`config.mk`:
```
export PLATFORM = asap7
export DESIGN_NAME = reflet_uart_bus_master
export DESIGN_NICKNAME = d
export VERILOG_FILES = /design/src/rtl/reflet_uart_bm_defs.sv /design/src/rtl/reflet_uart_bm_phy.sv /design/src/rtl/reflet_uart_bus_master.sv
export SDC_FILE = /design/constraint.sdc
export NUM_CORES = 1
export LEC_CHECK = 0
export BUFFER_PORTS_ARGS = -buffer_cell BUFx4_ASAP7_75t_R
export CELL_PAD_IN_SITES_DETAIL_PLACEMENT = 0
export CELL_PAD_IN_SITES_GLOBAL_PLACEMENT = 1
export CORE_MARGIN = 1.2
export CORE_UTILIZATION = 30
export CORNER = TC
export DETAILED_ROUTE_END_ITERATION = 10
export PLACE_DENSITY = 0.61
export SLEW_MARGIN = 20
export SYNTH_ARGS = -nofsm -noshare
export SYNTH_HDL_FRONTEND = slang
export SYNTH_SLANG_ARGS = --single-unit
```
`constraint.sdc`:
```
# times in ps, capacitances in fF
create_clock -name clk -period 315 [get_ports clk]
set_clock_uncertainty 20 [all_clocks]
set_input_delay 63 -clock clk [delete_from_list [all_inputs] [get_ports clk]]
set_output_delay 63 -clock clk [all_outputs]
set_load 0.5 [all_outputs]
```
`src/rtl/reflet_uart_bm_defs.sv`:
```
// Shared constants and FSM encoding for the UART bus master.
// Latency: n/a (definitions only).
// Backpressure: n/a.
package reflet_uart_bm_defs;

    localparam logic [7:0] CMD_WRITE = 8'h57;
    localparam logic [7:0] CMD_READ  = 8'h52;
    localparam logic [7:0] RSP_ACK   = 8'h06;
    localparam logic [7:0] RSP_NAK   = 8'h15;

    typedef enum logic [2:0] {
        ST_IDLE,
        ST_ADDR,
        ST_DATA,
        ST_BUS,
        ST_CAP,
        ST_RESP
    } bm_state_t;

    function automatic int addr_bytes(input int width);
        return (width + 7) / 8;
    endfunction

endpackage

```
`src/rtl/reflet_uart_bm_phy.sv`:
```
// Byte-level 8N1 receiver/transmitter with a shared bit-period divider DIV (DIV >= 2).
// Latency: rx_valid/rx_ferr pulse the cycle after the stop sample; tx start bit the cycle after tx_start.
// Backpressure: none on rx; tx_start is ignored while a byte is being shifted out.
module reflet_uart_bm_phy #(
    parameter int DIV = 104
) (
    input  logic       clk,
    input  logic       reset,
    input  logic       rx,
    output logic [7:0] rx_byte,
    output logic       rx_valid,
    output logic       rx_ferr,
    input  logic [7:0] tx_byte,
    input  logic       tx_start,
    output logic       tx,
    output logic       tx_done
);

    localparam int CW = $clog2(DIV + 1);

    logic [1:0]    rx_sync;
    logic          rx_s;
    logic          rx_prev;
    logic          rx_busy;
    logic [CW-1:0] rx_cnt;
    logic [3:0]    rx_bit;
    logic [7:0]    rx_sh;

    logic [8:0]    tx_sh;
    logic [CW-1:0] tx_cnt;
    logic [3:0]    tx_bit;
    logic          tx_busy;

    assign rx_s = rx_sync[1];

    always_ff @(posedge clk) begin
        if (reset) begin
            rx_sync  <= 2'b11;
            rx_prev  <= 1'b1;
            rx_busy  <= 1'b0;
            rx_cnt   <= '0;
            rx_bit   <= '0;
            rx_sh    <= '0;
            rx_byte  <= '0;
            rx_valid <= 1'b0;
            rx_ferr  <= 1'b0;
        end else begin
            rx_sync  <= {rx_sync[0], rx};
            rx_prev  <= rx_s;
            rx_valid <= 1'b0;
            rx_ferr  <= 1'b0;
            if (!rx_busy) begin
                if (rx_prev && !rx_s) begin
                    rx_busy <= 1'b1;
                    rx_cnt  <= CW'(DIV / 2 - 1);
                    rx_bit  <= '0;
                end
            end else if (rx_cnt != '0) begin
                rx_cnt <= rx_cnt - 1'b1;
            end else begin
                rx_cnt <= CW'(DIV - 1);
                rx_bit <= rx_bit + 1'b1;
                if (rx_bit == 4'd0) begin
                    // Start bit gone high at mid-bit: treat as a glitch.
                    if (rx_s)
                        rx_busy <= 1'b0;
                end else if (rx_bit <= 4'd8) begin
                    rx_sh <= {rx_s, rx_sh[7:1]};
                end else begin
                    rx_busy <= 1'b0;
                    if (rx_s) begin
                        rx_byte  <= rx_sh;
                        rx_valid <= 1'b1;
                    end else begin
                        rx_ferr <= 1'b1;
                    end
                end
            end
        end
    end

    always_ff @(posedge clk) begin
        if (reset) begin
            tx_sh   <= '0;
            tx_cnt  <= '0;
            tx_bit  <= '0;
            tx_busy <= 1'b0;
            tx      <= 1'b1;
            tx_done <= 1'b0;
        end else begin
            tx_done <= 1'b0;
            if (!tx_busy) begin
                if (tx_start) begin
                    tx_sh   <= {1'b1, tx_byte};
                    tx      <= 1'b0;
                    tx_cnt  <= CW'(DIV - 1);
                    tx_bit  <= '0;
                    tx_busy <= 1'b1;
                end
            end else begin
                // Pulse during the last cycle of the stop bit so the owner can release the frame on time.
                tx_done <= (tx_bit == 4'd9) && (tx_cnt == CW'(1));
                if (tx_cnt != '0) begin
                    tx_cnt <= tx_cnt - 1'b1;
                end else if (tx_bit == 4'd9) begin
                    tx_busy <= 1'b0;
                    tx      <= 1'b1;
                end else begin
                    tx     <= tx_sh[0];
                    tx_sh  <= {1'b1, tx_sh[8:1]};
                    tx_bit <= tx_bit + 1'b1;
                    tx_cnt <= CW'(DIV - 1);
                end
            end
        end
    end

endmodule

```
`src/rtl/reflet_uart_bus_master.sv`:
```
// UART-driven bus initiator: command frame in on rx, one bus cycle, one response byte out on tx.
// Latency: bus_en one cycle after the last frame byte is accepted; response starts right after the bus cycle.
// Backpressure: none; bytes arriving during BUS/CAP/RESP are dropped. REFLET_UART_BM_TIMEOUT_EN drops stalled frames.
module reflet_uart_bus_master
    import reflet_uart_bm_defs::*;
#(
    parameter int base_addr_size = 16,
    parameter int clk_freq       = 1000000,
    parameter int baud           = 9600,
    parameter int timeout_bits   = 40
) (
    input  logic                      clk,
    input  logic                      reset,
    input  logic                      rx,
    output logic                      tx,
    output logic                      bus_en,
    output logic                      write_en,
    output logic [base_addr_size-1:0] addr,
    output logic [7:0]                data_out,
    input  logic [7:0]                data_in,
    output logic                      busy
);

    localparam int DIV = clk_freq / baud;
    localparam int AB  = addr_bytes(base_addr_size);
    localparam int AW  = AB * 8;
    localparam int BCW = (AB > 1) ? $clog2(AB) : 1;

    logic [7:0]     rx_byte;
    logic           rx_valid;
    logic           rx_ferr;
    logic [7:0]     tx_byte;
    logic           tx_start;
    logic           tx_done;

    bm_state_t      state;
    logic           is_write;
    logic [BCW-1:0] byte_cnt;
    logic [AW-1:0]  addr_sh;
    logic [AW-1:0]  addr_next;

`ifdef REFLET_UART_BM_TIMEOUT_EN
    localparam int TLIM = timeout_bits * DIV;
    localparam int TCW  = $clog2(TLIM + 1);
    logic [TCW-1:0] idle_cnt;
`endif

    reflet_uart_bm_phy #(.DIV(DIV)) u_phy (
        .clk      (clk),
        .reset    (reset),
        .rx       (rx),
        .rx_byte  (rx_byte),
        .rx_valid (rx_valid),
        .rx_ferr  (rx_ferr),
        .tx_byte  (tx_byte),
        .tx_start (tx_start),
        .tx       (tx),
        .tx_done  (tx_done)
    );

    assign addr_next = (addr_sh << 8) | AW'(rx_byte);

    always_ff @(posedge clk) begin
        if (reset) begin
            state    <= ST_IDLE;
            is_write <= 1'b0;
            byte_cnt <= '0;
            addr_sh  <= '0;
            addr     <= '0;
            data_out <= '0;
            bus_en   <= 1'b0;
            write_en <= 1'b0;
            busy     <= 1'b0;
            tx_byte  <= '0;
            tx_start <= 1'b0;
`ifdef REFLET_UART_BM_TIMEOUT_EN
            idle_cnt <= '0;
`endif
        end else begin
            bus_en   <= 1'b0;
            write_en <= 1'b0;
            tx_start <= 1'b0;
            case (state)
                ST_IDLE: begin
                    if (rx_valid) begin
                        busy     <= 1'b1;
                        byte_cnt <= '0;
                        if (rx_byte == CMD_WRITE || rx_byte == CMD_READ) begin
                            is_write <= (rx_byte == CMD_WRITE);
                            state    <= ST_ADDR;
                        end else begin
                            tx_byte  <= RSP_NAK;
                            tx_start <= 1'b1;
                            state    <= ST_RESP;
                        end
                    end
                end
                ST_ADDR: begin
                    if (rx_ferr) begin
                        busy  <= 1'b0;
                        state <= ST_IDLE;
                    end else if (rx_valid) begin
                        addr_sh <= addr_next;
                        if (byte_cnt == BCW'(AB - 1)) begin
                            addr <= addr_next[base_addr_size-1:0];
                            if (is_write) begin
                                state <= ST_DATA;
                            end else begin
                                bus_en <= 1'b1;
                                state  <= ST_BUS;
                            end
                        end else begin
                            byte_cnt <= byte_cnt + 1'b1;
                        end
                    end
                end
                ST_DATA: begin
                    if (rx_ferr) begin
                        busy  <= 1'b0;
                        state <= ST_IDLE;
                    end else if (rx_valid) begin
                        data_out <= rx_byte;
                        bus_en   <= 1'b1;
                        write_en <= 1'b1;
                        state    <= ST_BUS;
                    end
                end
                ST_BUS: begin
                    if (is_write) begin
                        tx_byte  <= RSP_ACK;
                        tx_start <= 1'b1;
                        state    <= ST_RESP;
                    end else begin
                        state <= ST_CAP;
                    end
                end
                ST_CAP: begin
                    tx_byte  <= data_in;
                    tx_start <= 1'b1;
                    state    <= ST_RESP;
                end
                ST_RESP: begin
                    if (tx_done) begin
                        busy  <= 1'b0;
                        state <= ST_IDLE;
                    end
                end
                default: begin
                    busy  <= 1'b0;
                    state <= ST_IDLE;
                end
            endcase
`ifdef REFLET_UART_BM_TIMEOUT_EN
            // A stalled partial frame is silently abandoned; overrides the case above.
            if ((state == ST_ADDR || state == ST_DATA) && !rx_valid && !rx_ferr) begin
                if (idle_cnt == TCW'(TLIM - 1)) begin
                    idle_cnt <= '0;
                    busy     <= 1'b0;
                    state    <= ST_IDLE;
                end else begin
                    idle_cnt <= idle_cnt + 1'b1;
                end
            end else begin
                idle_cnt <= '0;
            end
`endif
        end
    end

endmodule

```
==> Word level (Yosys, flattened, before mapping) <==
Cells that the tools add are included.
{ "op_classes": {"add_sub_neg": 5, "multipliers": 0, "n_div": 0, "order_cmp": 1, "n_eq_ne": 23, "n_shift": 0, "muxes": 68, "bitwise_logic": 9, "reduce_logical": 31} }
{ "op_table": {"columns": ["cell", "n"], "rows": [
  ["2-to-1 mux 7 bit", 7],
  ["2-to-1 mux 9 bit", 4],
  ["2-to-1 mux 1 bit", 33],
  ["2-to-1 mux 4 bit", 7],
  ["2-to-1 mux 3 bit", 8],
  ["2-to-1 mux 8 bit", 3],
  ["case mux 8 bit (3 select lines)", 1],
  ["AND reduction 4 bit", 5],
  ["case mux 3 bit (6 select lines)", 1],
  ["equality test 8 x 7 -> 1 bit (second input constant)", 2],
  ["bitwise OR 16 x 8 -> 16 bit", 1],
  ["nonzero test 7 bit", 2],
  ["subtractor 7 x 1 -> 7 bit (second input constant)", 2],
  ["inequality test 2 bit (second input constant)", 6],
  ["AND reduction 3 bit", 4],
  ["AND reduction 5 bit", 2],
  ["adder 4 x 1 -> 4 bit (second input constant)", 2],
  ["inequality test 2 x 1 -> 1 bit (second input constant)", 4],
  ["inverter 1 bit", 8],
  ["OR reduction 2 bit", 4],
  ["equality test 7 x 1 -> 1 bit (second input constant)", 1],
  ["equality test 3 x 2 -> 1 bit (second input constant)", 2],
  ["equality test 3 bit (second input constant)", 2],
  ["inequality test 3 x 1 -> 1 bit (second input constant)", 2],
  ["other kinds (18)", 24]
]} }
{ "word_totals": {"reg_bits": 105, "latchBits": 0, "ramBits": 0, "mem_bits_ro": 0, "out_inout_bits": 28, "word_cells": 163, "mem_count": 0} }

==> Logic depth before layout (Yosys ltp) <==
Gate-level depths: netlist (run 1).
{ "logic_depth": {"word_depth": 5, "ltp_mapped": 8, "ltp_nobuf": 5} }

==> Hierarchy <==
Synthesis (run 1) repeated with hierarchy kept, for this count alone.
{ "unflattened": {"hier_cells": 553, "hier_area_um2": 74.620} }
{ "modules_own_cells": {"columns": ["module", "n_inst", "cells_per_inst", "area_each_um2", "seq_area_each_um2"], "rows": [
  ["reflet_uart_bm_phy", 1, 297, 41.436, 16.330],
  ["reflet_uart_bus_master", 1, 256, 33.184, 14.288]
]} }

==> Worst setup path before layout (run 1) <==
Ideal clock, no wire load.
{ "synth_timing": {"path_kind": "register to register", "from": "register u_phy.tx_cnt[0]", "to": "register u_phy.tx_sh[2]", "setup_ps": 20.5, "t_arrival_ps": 242.6, "setup_slack_ps": 31.9, "path_stages_with_launch": 7, "synth_period_minus_slack_ps": 283.1, "path_cell_list": "DFFHQNx1 > AND4x2 > NAND3x1 > OA21x2 > BUFx3 > OR3x1 > NAND2x1"} }
{ "synth_via": {"elab_chain_len": 3} }
{ "synth_lines": {"columns": ["item", "line_no", "rtl"], "rows": [
  ["from (decl)", "reflet_uart_bm_phy.sv:30", "logic [CW-1:0] tx_cnt;"],
  ["from (signal assigned)", "reflet_uart_bm_phy.sv:96", "tx_cnt <= CW'(DIV - 1);"],
  ["from (signal assigned)", "reflet_uart_bm_phy.sv:104", "tx_cnt <= tx_cnt - 1'b1;"],
  ["from (signal assigned)", "reflet_uart_bm_phy.sv:112", "tx_cnt <= CW'(DIV - 1);"],
  ["nonzero test 7 bit", "reflet_uart_bm_phy.sv:103", "if (tx_cnt != '0) begin"],
  ["inequality test 2 bit (no line)", null, null],
  ["AND reduction 3 bit (no line)", null, null],
  ["to (signal assigned)", "reflet_uart_bm_phy.sv:94", "tx_sh <= {1'b1, tx_byte};"],
  ["to (signal assigned)", "reflet_uart_bm_phy.sv:110", "tx_sh <= {1'b1, tx_sh[8:1]};"],
  ["to (decl)", "reflet_uart_bm_phy.sv:29", "logic [8:0] tx_sh;"]
]} }
No other way between the ends.
A chain may end at the register's enable or synchronous reset.

==> Final worst setup path (run 1) <==
{ "layout_timing": {"from": "register u_phy.rx_byte[0]", "to": "register tx_byte[6]"} }
{ "layout_via": {"elab_chain_len": 4} }
{ "layout_lines": {"columns": ["item", "line_no", "rtl"], "rows": [
  ["from (decl)", "reflet_uart_bm_phy.sv:10", "output logic [7:0] rx_byte,"],
  ["from (signal assigned)", "reflet_uart_bm_phy.sv:72", "rx_byte <= rx_sh;"],
  ["equality test 8 x 7 -> 1 bit", "reflet_uart_bus_master.sv:88", "if (rx_byte == CMD_WRITE || rx_byte == CMD_READ) begin"],
  ["logical OR 1 bit (*)", "reflet_uart_bus_master.sv:88", null],
  ["inequality test 2 bit (no line) (*)", null, null],
  ["AND reduction 4 bit (no line) (*)", null, null],
  ["to (signal assigned)", "reflet_uart_bus_master.sv:138", "tx_byte <= data_in;"],
  ["to (decl)", "reflet_uart_bus_master.sv:32", "logic [7:0] tx_byte;"]
]} }
Every way passes the cells marked *; elsewhere a longest branch is shown, timed or not.

==> results of run 1 <==
==> layer usage <==
metal / vias up / GRT usage, % / part of all wire, %
M6: 0 / 0 / 0
M2: 2640 / 12.89 / 46
M3: 157 / 9.886 / 47
M7: - / 0 / 0
M1: 1976 / - / -
M4: 37 / 1.559 / 4.8
M5: 0 / 1.626 / 2.5
==> critical path: cells and delay by family (launching register included) <==
kind / cells / cell delay [ps]
compound gates: 1 / 34
flops: 1 / 61
simple gates: 3 / 128
xor+xnor: 1 / 33
==> sequential cells by signal, indices dropped and copies added, names as in the netlist, 8 cells and up <==
name and flops:
addr_sh 8, u_phy.rx_sh 8, u_phy.rx_byte 8, u_phy.tx_sh 9
tx_byte 8, addr 16, data_out 8
==> worst min-delay path by stage <==
stage | end | slack, ps | depth (start not counted)
5_1_grt | u_phy.rx_cnt[3] | 12 | 3
4_1_cts | tx_byte[5] | 0.5 | 2
6_report | u_phy.rx_cnt[3] | 15 | 3
3_3_place_gp | u_phy.rx_sync[1] | 29 | 1
2_1_floorplan | u_phy.rx_sync[1] | 26 | 1
3_5_place_dp | u_phy.rx_sync[1] | 26 | 1
==> cell families after synthesis <==
group / Yosys count
AND/OR/NAND/NOR: 213
AO/OA/AOI/OAI: 126
flip-flops: 105
buffers and inverters: 97
XOR/XNOR: 6
==> where the power goes <==
group	switching (mW)	internal, mW	total, mW
Sequential	0.0251	0.444	0.469
Clock	0.131	0.114	0.245
Combinational	0.148	0.130	0.278
==> what timing repair did <==
action | in CTS | in global routing
hold endpoints to repair | 4 | 4
endpoints found under the setup margin | 0 | 0
hold buffers | 3 | 4
==> synth_stat cells <==
cell / number / area (µm²)
DFFHQNx1: 105 / 30.62
NAND2x1: 68 / 5.949
INVx1: 64 / 2.799
OR3x1: 51 / 4.461
OA211x2: 50 / 5.832
BUFx2: 26 / 1.895
AO21x1: 24 / 2.100
NOR2x1: 23 / 2.012
AND2x2: 20 / 1.750
AND3x1: 19 / 1.662
OAI21x1: 15 / 1.750
AOI21x1: 14 / 1.633
AND4x1: 10 / 1.021
AO32x1: 8 / 0.9331
OR4x1: 7 / 0.7144
OA21x2: 6 / 0.6124
OR2x2: 6 / 0.5249
AOI211x1: 5 / 0.8748
BUFx3: 4 / 0.3499
XNOR2x2: 4 / 0.6415
AND5x1: 2 / 0.2333
AOI221x1: 2 / 0.4082
NAND3x1: 2 / 0.3208
OR5x1: 2 / 0.2333
XOR2x2: 2 / 0.3208
AND3x4: 1 / 0.2041
AND4x2: 1 / 0.1166
AND5x2: 1 / 0.2916
AO221x1: 1 / 0.1458
BUFx12f: 1 / 0.2624
BUFx6f: 1 / 0.1458
INVx2: 1 / 0.05832
OA31x2: 1 / 0.2187
==> stage by stage <==
| stage | setup WS (ps) | total power, mW | hold slack [ps] |
|---|---|---|---|
| 3_3_place_gp | 27.66 | 0.7621 | 28.84 |
| 2_1_floorplan | 31.91 | 0.7285 | 25.68 |
| 4_1_cts | 24.76 | 0.9978 | 0.4689 |
| 3_5_place_dp | 26.43 | 0.7638 | 26.33 |
| 5_1_grt | 18.01 | 1.025 | 11.94 |
| 6_report | 25.60 | 0.9911 | 14.77 |
==> layout make-up <==
cell class | instances | area (µm²) | share of cell area [%]
repair buffers | 72 | 6.926 | 8.591
clock inverters | 3 | 0.2187 | 0.2713
clock buffers | 12 | 1.764 | 2.188
inverters | 65 | 2.858 | 3.545
flip-flops and latches | 105 | 30.62 | 37.98
multi-input cells | 345 | 34.96 | 43.37
well taps | 112 | 3.266 | 4.051
==> results.yml, run 1 <==
layout:
  fill_cells: 1150
  nets: 609
  diodes: 0
  area_growth_pct: 13.39
  design_area_um2: 80.61
  fin_cells: 714
  final_cell_mix: "105 x DFFHQNx1, 68 x NAND2x1, 64 x INVx1, 51 x OR3x1, 50 x OA211x2"
  drive_above_1_share_pct: 29.90
  final_util_pct: 34.76
  layout_commonest_cell: "DFFHQNx1"
global_route:
  grt_max_degree: 25
  grt-ovfl-total: 0
  grt_pass1_wl_um: 2217
  grt_util_all_layers_pct: 5.300
  grt_pass1_vias: 4544
run:
  cap_violations: 0
logic_synthesis:
  synth_simple_gate_area_share_pct: 27.42
  synth_compound_area_share_pct: 20.41
  yosysWarnings: 1
  synthCells: 547
  ys_ff_latch: 105
  synthAdderAreaFrac_pct: 0
  synth_xor_area_share_pct: 1.354
  synth_comb_area_leader: "simple AND/OR/NAND/NOR gates"
  synth_cell_types: 33
  seq_area_frac_synth_pct: 43.07
  avgSynthCellArea_um2: 0.1300
  syn_area_um2: 71.09
  synth_fp_nets: 558
die:
  dieArea_um2: 316.6
  ioPinCount: 39
  die_w_um: 17.79
  coreArea_um2: 231.9
  initial_core_util_pct: 30.66
  rows: 56
  die_h_um: 17.79
timing:
  relSlewSlack_pct: 62.10
  finalHoldViolations: 0
  tns_ps: 0
  rsz0062_at_grt: "no"
  period_minus_slack_ps: 289.4
  worstMarginPinSlew_ps: 121.3
  timing.final.crit_share_pct: 91.87
  max_clock_freq_ghz: 3.455
  maxSlewViolCount: 0
  setup_viol: 0
detailed_routing:
  wl_per_cell_um: 1.908
  viasPerCell: 6.737
  drt-initial-drc-count: 113
  m2_length_um: 624
  route.vias.total: 4810
  dr_wl_m3_um: 637
  drc: 0
  wl_m4_um: 66
  ant_nets: 0
  drt_first_pass_iters: 4
  routed_wl_um: 1362
hold_path:
  holdCritPathClass: "input port to flop"
  min_from: "reset"
clocking:
  clk_latency_ps: 68
  clock-sinks: 105
  cts_tree: "done"
  post-cts-setup-buffers: 0
  cts-resized-gates: 0
  htree_levels: 3
  numCtsBuffers: 9
  ctsLongestPathBuffers: 2
  cts-root-buf: "BUFx4"
  path_clk_slew_ps: 31
setup_path:
  startpoint: "u_phy.rx_byte[0]"
  reg2reg_to: "tx_byte[6]"
  end_kind: "flop"
  cp_slowest_cell: "DFFHQNx1"
  cp.arrival_ps: 324
  path_class: "flop to flop"
  worstPathCellList: "XOR2x2 > OR5x1 > OR3x1 > NAND2x1 > AO32x1"
  r2r_slack_ps: 26
  cp-endpoint: "tx_byte[6]"
  r2r_start: "u_phy.rx_byte[0]"
  required_ps: 349
  r2r_cells: 5
  critical_path.max_stage_delay_ps: 61
  critPathLaunchType: "flop"
  worstPathMaxFanout: 7
pwr:
  powerDensity_nw_per_um2: 12300
  peakVddDrop_uv: 4549
  power.leakage_nw: 78.41
placement:
  hpwl_um: 995.9
  portBuffers: 38
  placed_cells: 692
  dpl_cell_area_um2: 78.12
  finalWeightedCongestion: 0.5316
outcome:
  status: "finished clean"
No activity file was read; power rests on OpenSTA's default activity.
==> run 2, diff against run 1 <==
--- a/config.mk
+++ b/config.mk
@@ -5,7 +5,7 @@
 export SDC_FILE = /design/constraint.sdc
 export NUM_CORES = 1
 export LEC_CHECK = 0
-export BUFFER_PORTS_ARGS = -buffer_cell BUFx4_ASAP7_75t_R
+export BUFFER_PORTS_ARGS = -buffer_cell BUFx3_ASAP7_75t_R
 export CELL_PAD_IN_SITES_DETAIL_PLACEMENT = 0
 export CELL_PAD_IN_SITES_GLOBAL_PLACEMENT = 1
 export CORE_MARGIN = 1.2
==> results.yml, run 2 (synthesis results as in run 1) <==
die:
  die_w_um: 17.79
  initial_core_util_pct: 30.66
  rows: 56
  die_h_um: 17.79
  dieArea_um2: 316.6
  ioPinCount: 39
  coreArea_um2: 231.9
clocking:
  numCtsBuffers: 9
  clock-sinks: 105
  ctsLongestPathBuffers: 2
  cts-root-buf: "BUFx4"
  htree_levels: 3
  path_clk_slew_ps: 31
  cts_tree: "done"
  post-cts-setup-buffers: 0
  clk_latency_ps: 69
setup_path:
  worstPathMaxFanout: 6
  worstPathCellList: "AND5x2 > AND3x1 > BUFx3 > AND2x2 > NAND2x1 > OA211x2"
  end_kind: "flop"
  cp_slowest_cell: "DFFHQNx1"
  r2r_start: "u_phy.rx_cnt[4]"
  r2r_cells: 6
  critical_path.max_stage_delay_ps: 68
  reg2reg_to: "u_phy.rx_sh[3]"
  critPathLaunchType: "flop"
  cp.arrival_ps: 335
  required_ps: 358
  r2r_slack_ps: 23
  path_class: "flop to flop"
timing:
  worst_slack_ps: 22.72
  maxSlewViolCount: 0
  finalHoldViolations: 0
  rsz0062_at_grt: "no"
  relSlewSlack_pct: 73.47
  tns_ps: 0
  timing.final.crit_share_pct: 92.79
  setup_viol: 0
  worstMarginPinSlew_ps: 84.88
  period_minus_slack_ps: 292.3
  max_clock_freq_ghz: 3.421
placement:
  finalWeightedCongestion: 0.5184
  pre_cts_ws_ps: 25.02
  portBuffers: 38
  hpwl_um: 980.8
  dpl_cell_area_um2: 77.24
detailed_routing:
  ant_nets: 0
  m2_length_um: 588
  wl_per_cell_um: 1.909
  wl_m4_um: 79
  drt_first_pass_iters: 4
  drt-initial-drc-count: 87
  route.vias.total: 4812
  viasPerCell: 6.768
  dr_wl_m3_um: 659
  routed_wl_um: 1357
  drc: 0
layout:
  largest_reg_flops: 16
  nets: 605
  reg_top3: "addr: 16 flops, u_phy.tx_sh: 9 flops"
  final_util_pct: 34.49
  final_cell_mix: "105 x DFFHQNx1, 68 x NAND2x1, 64 x INVx1, 60 x BUFx3, 51 x OR3x1"
  fill_cells: 1079
  diodes: 0
  regMostFlops: "addr"
  multi_input_area_um2: 34.96
  area_growth_pct: 12.51
  ff_latch_area_um2: 30.62
  design_area_um2: 79.99
  layout_commonest_cell: "DFFHQNx1"
  drive_above_1_share_pct: 29.55
hold_path:
  holdCritPathClass: "input port to flop"
  whs_path_depth: 2
  whs_endpoint: "state[0]"
  min_from: "reset"
global_route:
  grt_pass1_wl_um: 2163
  grt_util_all_layers_pct: 5.190
  grt-ovfl-total: 0
  grt_pass1_vias: 4425
  grt_max_degree: 42
run:
  cap_violations: 0
pwr:
  powerDensity_nw_per_um2: 12450
  power.leakage_nw: 76.89
  peakVddDrop_uv: 4266
outcome:
  status: "finished clean"
run 2: cell types whose count changed in the layout (fill, tap and decap cells not counted), moves of 2 or more:
cell / delta
INVx3: -2
BUFx3: +36
BUFx4f: +2
BUFx4: -38
run 2: worst max-delay path by stage:
stage / startpoint / slack [ps] / endpoint
2_1_floorplan: u_phy.tx_cnt[0] / 32 / u_phy.tx_sh[2]
3_3_place_gp: u_phy.rx_byte[0] / 27 / tx_byte[6]
3_5_place_dp: u_phy.rx_byte[2] / 25 / tx_byte[5]
4_1_cts: u_phy.rx_cnt[4] / 23 / u_phy.rx_sh[3]
5_1_grt: u_phy.rx_cnt[4] / 15 / u_phy.rx_sh[3]
6_report: u_phy.rx_cnt[4] / 23 / u_phy.rx_sh[3]
run 2: metrics by stage:
| step | power, mW | hold WS (ps) | instances |
|---|---|---|---|
| after floorplan | 0.7285 | 25.68 | 547 |
| after global placement | 0.7593 | 26.11 | 689 |
| after detailed placement | 0.7616 | 25.98 | 689 |
| after CTS | 1.002 | 1.781 | 711 |
| after global routing | 1.028 | 2.731 | 711 |
| final | 0.9955 | 5.271 | 711 |
run 2: layer usage:
layer	global-route usage [%]	share of wire, %	vias up
M3	10.20	49	185
M4	1.754	5.8	34
M1	-	-	1969
M5	1.324	2.1	0
M7	0	0	-
M6	0	0	0
M2	12.03	43	2624
run 2: area by class of cell:
class	count	area share, %
multi-input cells	345	43.71
flip-flops and latches	105	38.28
repair buffers	68	7.474
well taps	112	4.083
inverters	65	3.573
clock buffers	13	2.242
clock inverters	3	0.6380
run 2: timing repair:
action                                 CTS  global route
endpoints found under the hold margin    6             0
hold buffers                             6             0
resized for setup                        0             0
run 2: critical path, delay by kind of cell (launching register included):
family | cells | cell delay [ps]
AND/OR/NAND/NOR | 4 | 135
buffers and inverters | 1 | 28
flip-flops | 1 | 68
AO/OA/AOI/OAI | 1 | 35
run 2: report_power, final:
part | total, mW | switching, mW | internal (mW)
combinational | 0.276 | 0.148 | 0.128
sequential | 0.469 | 0.0253 | 0.443
clock | 0.251 | 0.136 | 0.114
==> run 3, diff against run 2 <==
--- a/config.mk
+++ b/config.mk
@@ -6,13 +6,12 @@
 export NUM_CORES = 1
 export LEC_CHECK = 0
 export BUFFER_PORTS_ARGS = -buffer_cell BUFx3_ASAP7_75t_R
-export CELL_PAD_IN_SITES_DETAIL_PLACEMENT = 0
-export CELL_PAD_IN_SITES_GLOBAL_PLACEMENT = 1
+export CORE_ASPECT_RATIO = 0.8
 export CORE_MARGIN = 1.2
 export CORE_UTILIZATION = 30
 export CORNER = TC
 export DETAILED_ROUTE_END_ITERATION = 10
-export PLACE_DENSITY = 0.61
+export PLACE_DENSITY = 0.53
 export SLEW_MARGIN = 20
 export SYNTH_ARGS = -nofsm -noshare
 export SYNTH_HDL_FRONTEND = slang
==> results.yml, run 3 (synthesis results as in run 1) <==
outcome:
  status: "finished clean"
detailed_routing:
  drt_first_pass_iters: 4
  dr_wl_m3_um: 600
  wl_per_cell_um: 1.920
  drc: 0
  routed_wl_um: 1346
  route.vias.total: 4912
  ant_nets: 0
  viasPerCell: 7.007
  m2_length_um: 614
  wl_m4_um: 107
  drt-initial-drc-count: 137
clocking:
  path_clk_slew_ps: 32
  numCtsBuffers: 9
  clock-sinks: 105
  htree_levels: 3
  cts-resized-gates: 0
  clk_latency_ps: 69
  cts-root-buf: "BUFx4"
  ctsLongestPathBuffers: 2
  cts_tree: "done"
  post-cts-setup-buffers: 0
layout:
  design_area_um2: 79.84
  layout_commonest_cell: "DFFHQNx1"
  drive_above_1_share_pct: 29.78
  area_growth_pct: 12.31
  fill_cells: 1092
  multi_input_area_um2: 34.96
  largest_reg_flops: 16
  fin_cells: 701
  reg_top3: "addr: 16 flops, u_phy.tx_sh: 9 flops"
  diodes: 0
  ff_latch_area_um2: 30.62
  nets: 607
  regMostFlops: "addr"
  final_cell_mix: "105 x DFFHQNx1, 68 x NAND2x1, 64 x INVx1, 61 x BUFx3, 51 x OR3x1"
hold_path:
  holdCritPathClass: "input port to flop"
  whs_path_depth: 2
placement:
  finalWeightedCongestion: 0.5395
  placed_cells: 679
  pre_cts_ws_ps: 29.32
  dpl_cell_area_um2: 77.13
  hpwl_um: 973.3
  portBuffers: 38
pwr:
  power.leakage_nw: 77.41
  peakVddDrop_uv: 3291
  powerDensity_nw_per_um2: 12520
setup_path:
  r2r_cells: 6
  required_ps: 353
  cp.arrival_ps: 327
  path_class: "flop to flop"
  end_kind: "flop"
  critPathLaunchType: "flop"
  worstPathMaxFanout: 9
timing:
  tns_ps: 0
  whs_ps: 6.885
  maxSlewViolCount: 0
  rsz0062_at_grt: "no"
  worst_slack_ps: 25.51
  period_minus_slack_ps: 289.5
  setup_viol: 0
  worstMarginPinSlew_ps: 99.23
  finalHoldViolations: 0
  max_clock_freq_ghz: 3.454
  relSlewSlack_pct: 68.99
  timing.final.crit_share_pct: 91.90
global_route:
  grt-ovfl-total: 0
  grt_max_degree: 62
  grt_pass1_wl_um: 2198
  grt_pass1_vias: 4482
  grt_util_all_layers_pct: 5.301
die:
  die_w_um: 19.61
  die_h_um: 16.17
  dieArea_um2: 317.1
  initial_core_util_pct: 30.76
  rows: 50
  ioPinCount: 39
  coreArea_um2: 231.1
run:
  cap_violations: 0
-- run 3: power by group --
group | total (mW) | switching, mW | internal, mW
Sequential | 0.469 | 0.0256 | 0.443
Combinational | 0.280 | 0.148 | 0.132
Clock | 0.251 | 0.144 | 0.107
-- run 3: per-stage QoR --
step                utilization [%]  power (mW)
floorplan                         -      0.7285
global placement              33.38      0.7629
detailed placement            33.38      0.7648
CTS                           34.55       1.005
global route                  34.55       1.032
finish                        34.55      0.9997
-- run 3: final cells by class --
type	instances	share of cell area (%)
Clock buffer	11	1.954
Inverter	65	3.579
Clock inverter	5	0.8948
Multi-Input combinational cell	345	43.79
Timing Repair Buffer	70	7.779
Sequential cell	105	38.35
Tap cell	100	3.652
-- run 3: worst paths after layout --
kind / start / endpoint / slack, ps
max: state[0] / state[0] / 26
min: reset / u_phy.rx_sync[0] / 7
max reg2reg: state[0] / state[0] / 26
min reg2reg: u_phy.rx_sync[0] / u_phy.rx_sync[1] / 25
-- run 3: what timing repair did --
item,in CTS,in global routing
setup endpoints to repair,0,0
hold endpoints to repair,6,0
hold buffers,6,0
-- run 3: worst max-delay path: stages, from the launching register on --
cell	delay [ps]
DFFHQNx1	88
BUFx3	34
AND3x1	25
AO21x1	25
AOI21x1	24
OA211x2	45
AOI211x1	16
-- run 3: per-layer routing --
layer	GRT usage (%)	part of all wire (%)	vias to the layer above
M1	-	-	1973
M2	13.50	46	2658
M3	9.398	45	243
M4	1.854	7.9	38
M5	1.206	1.8	0
M6	0	0	0
M7	0	0	-
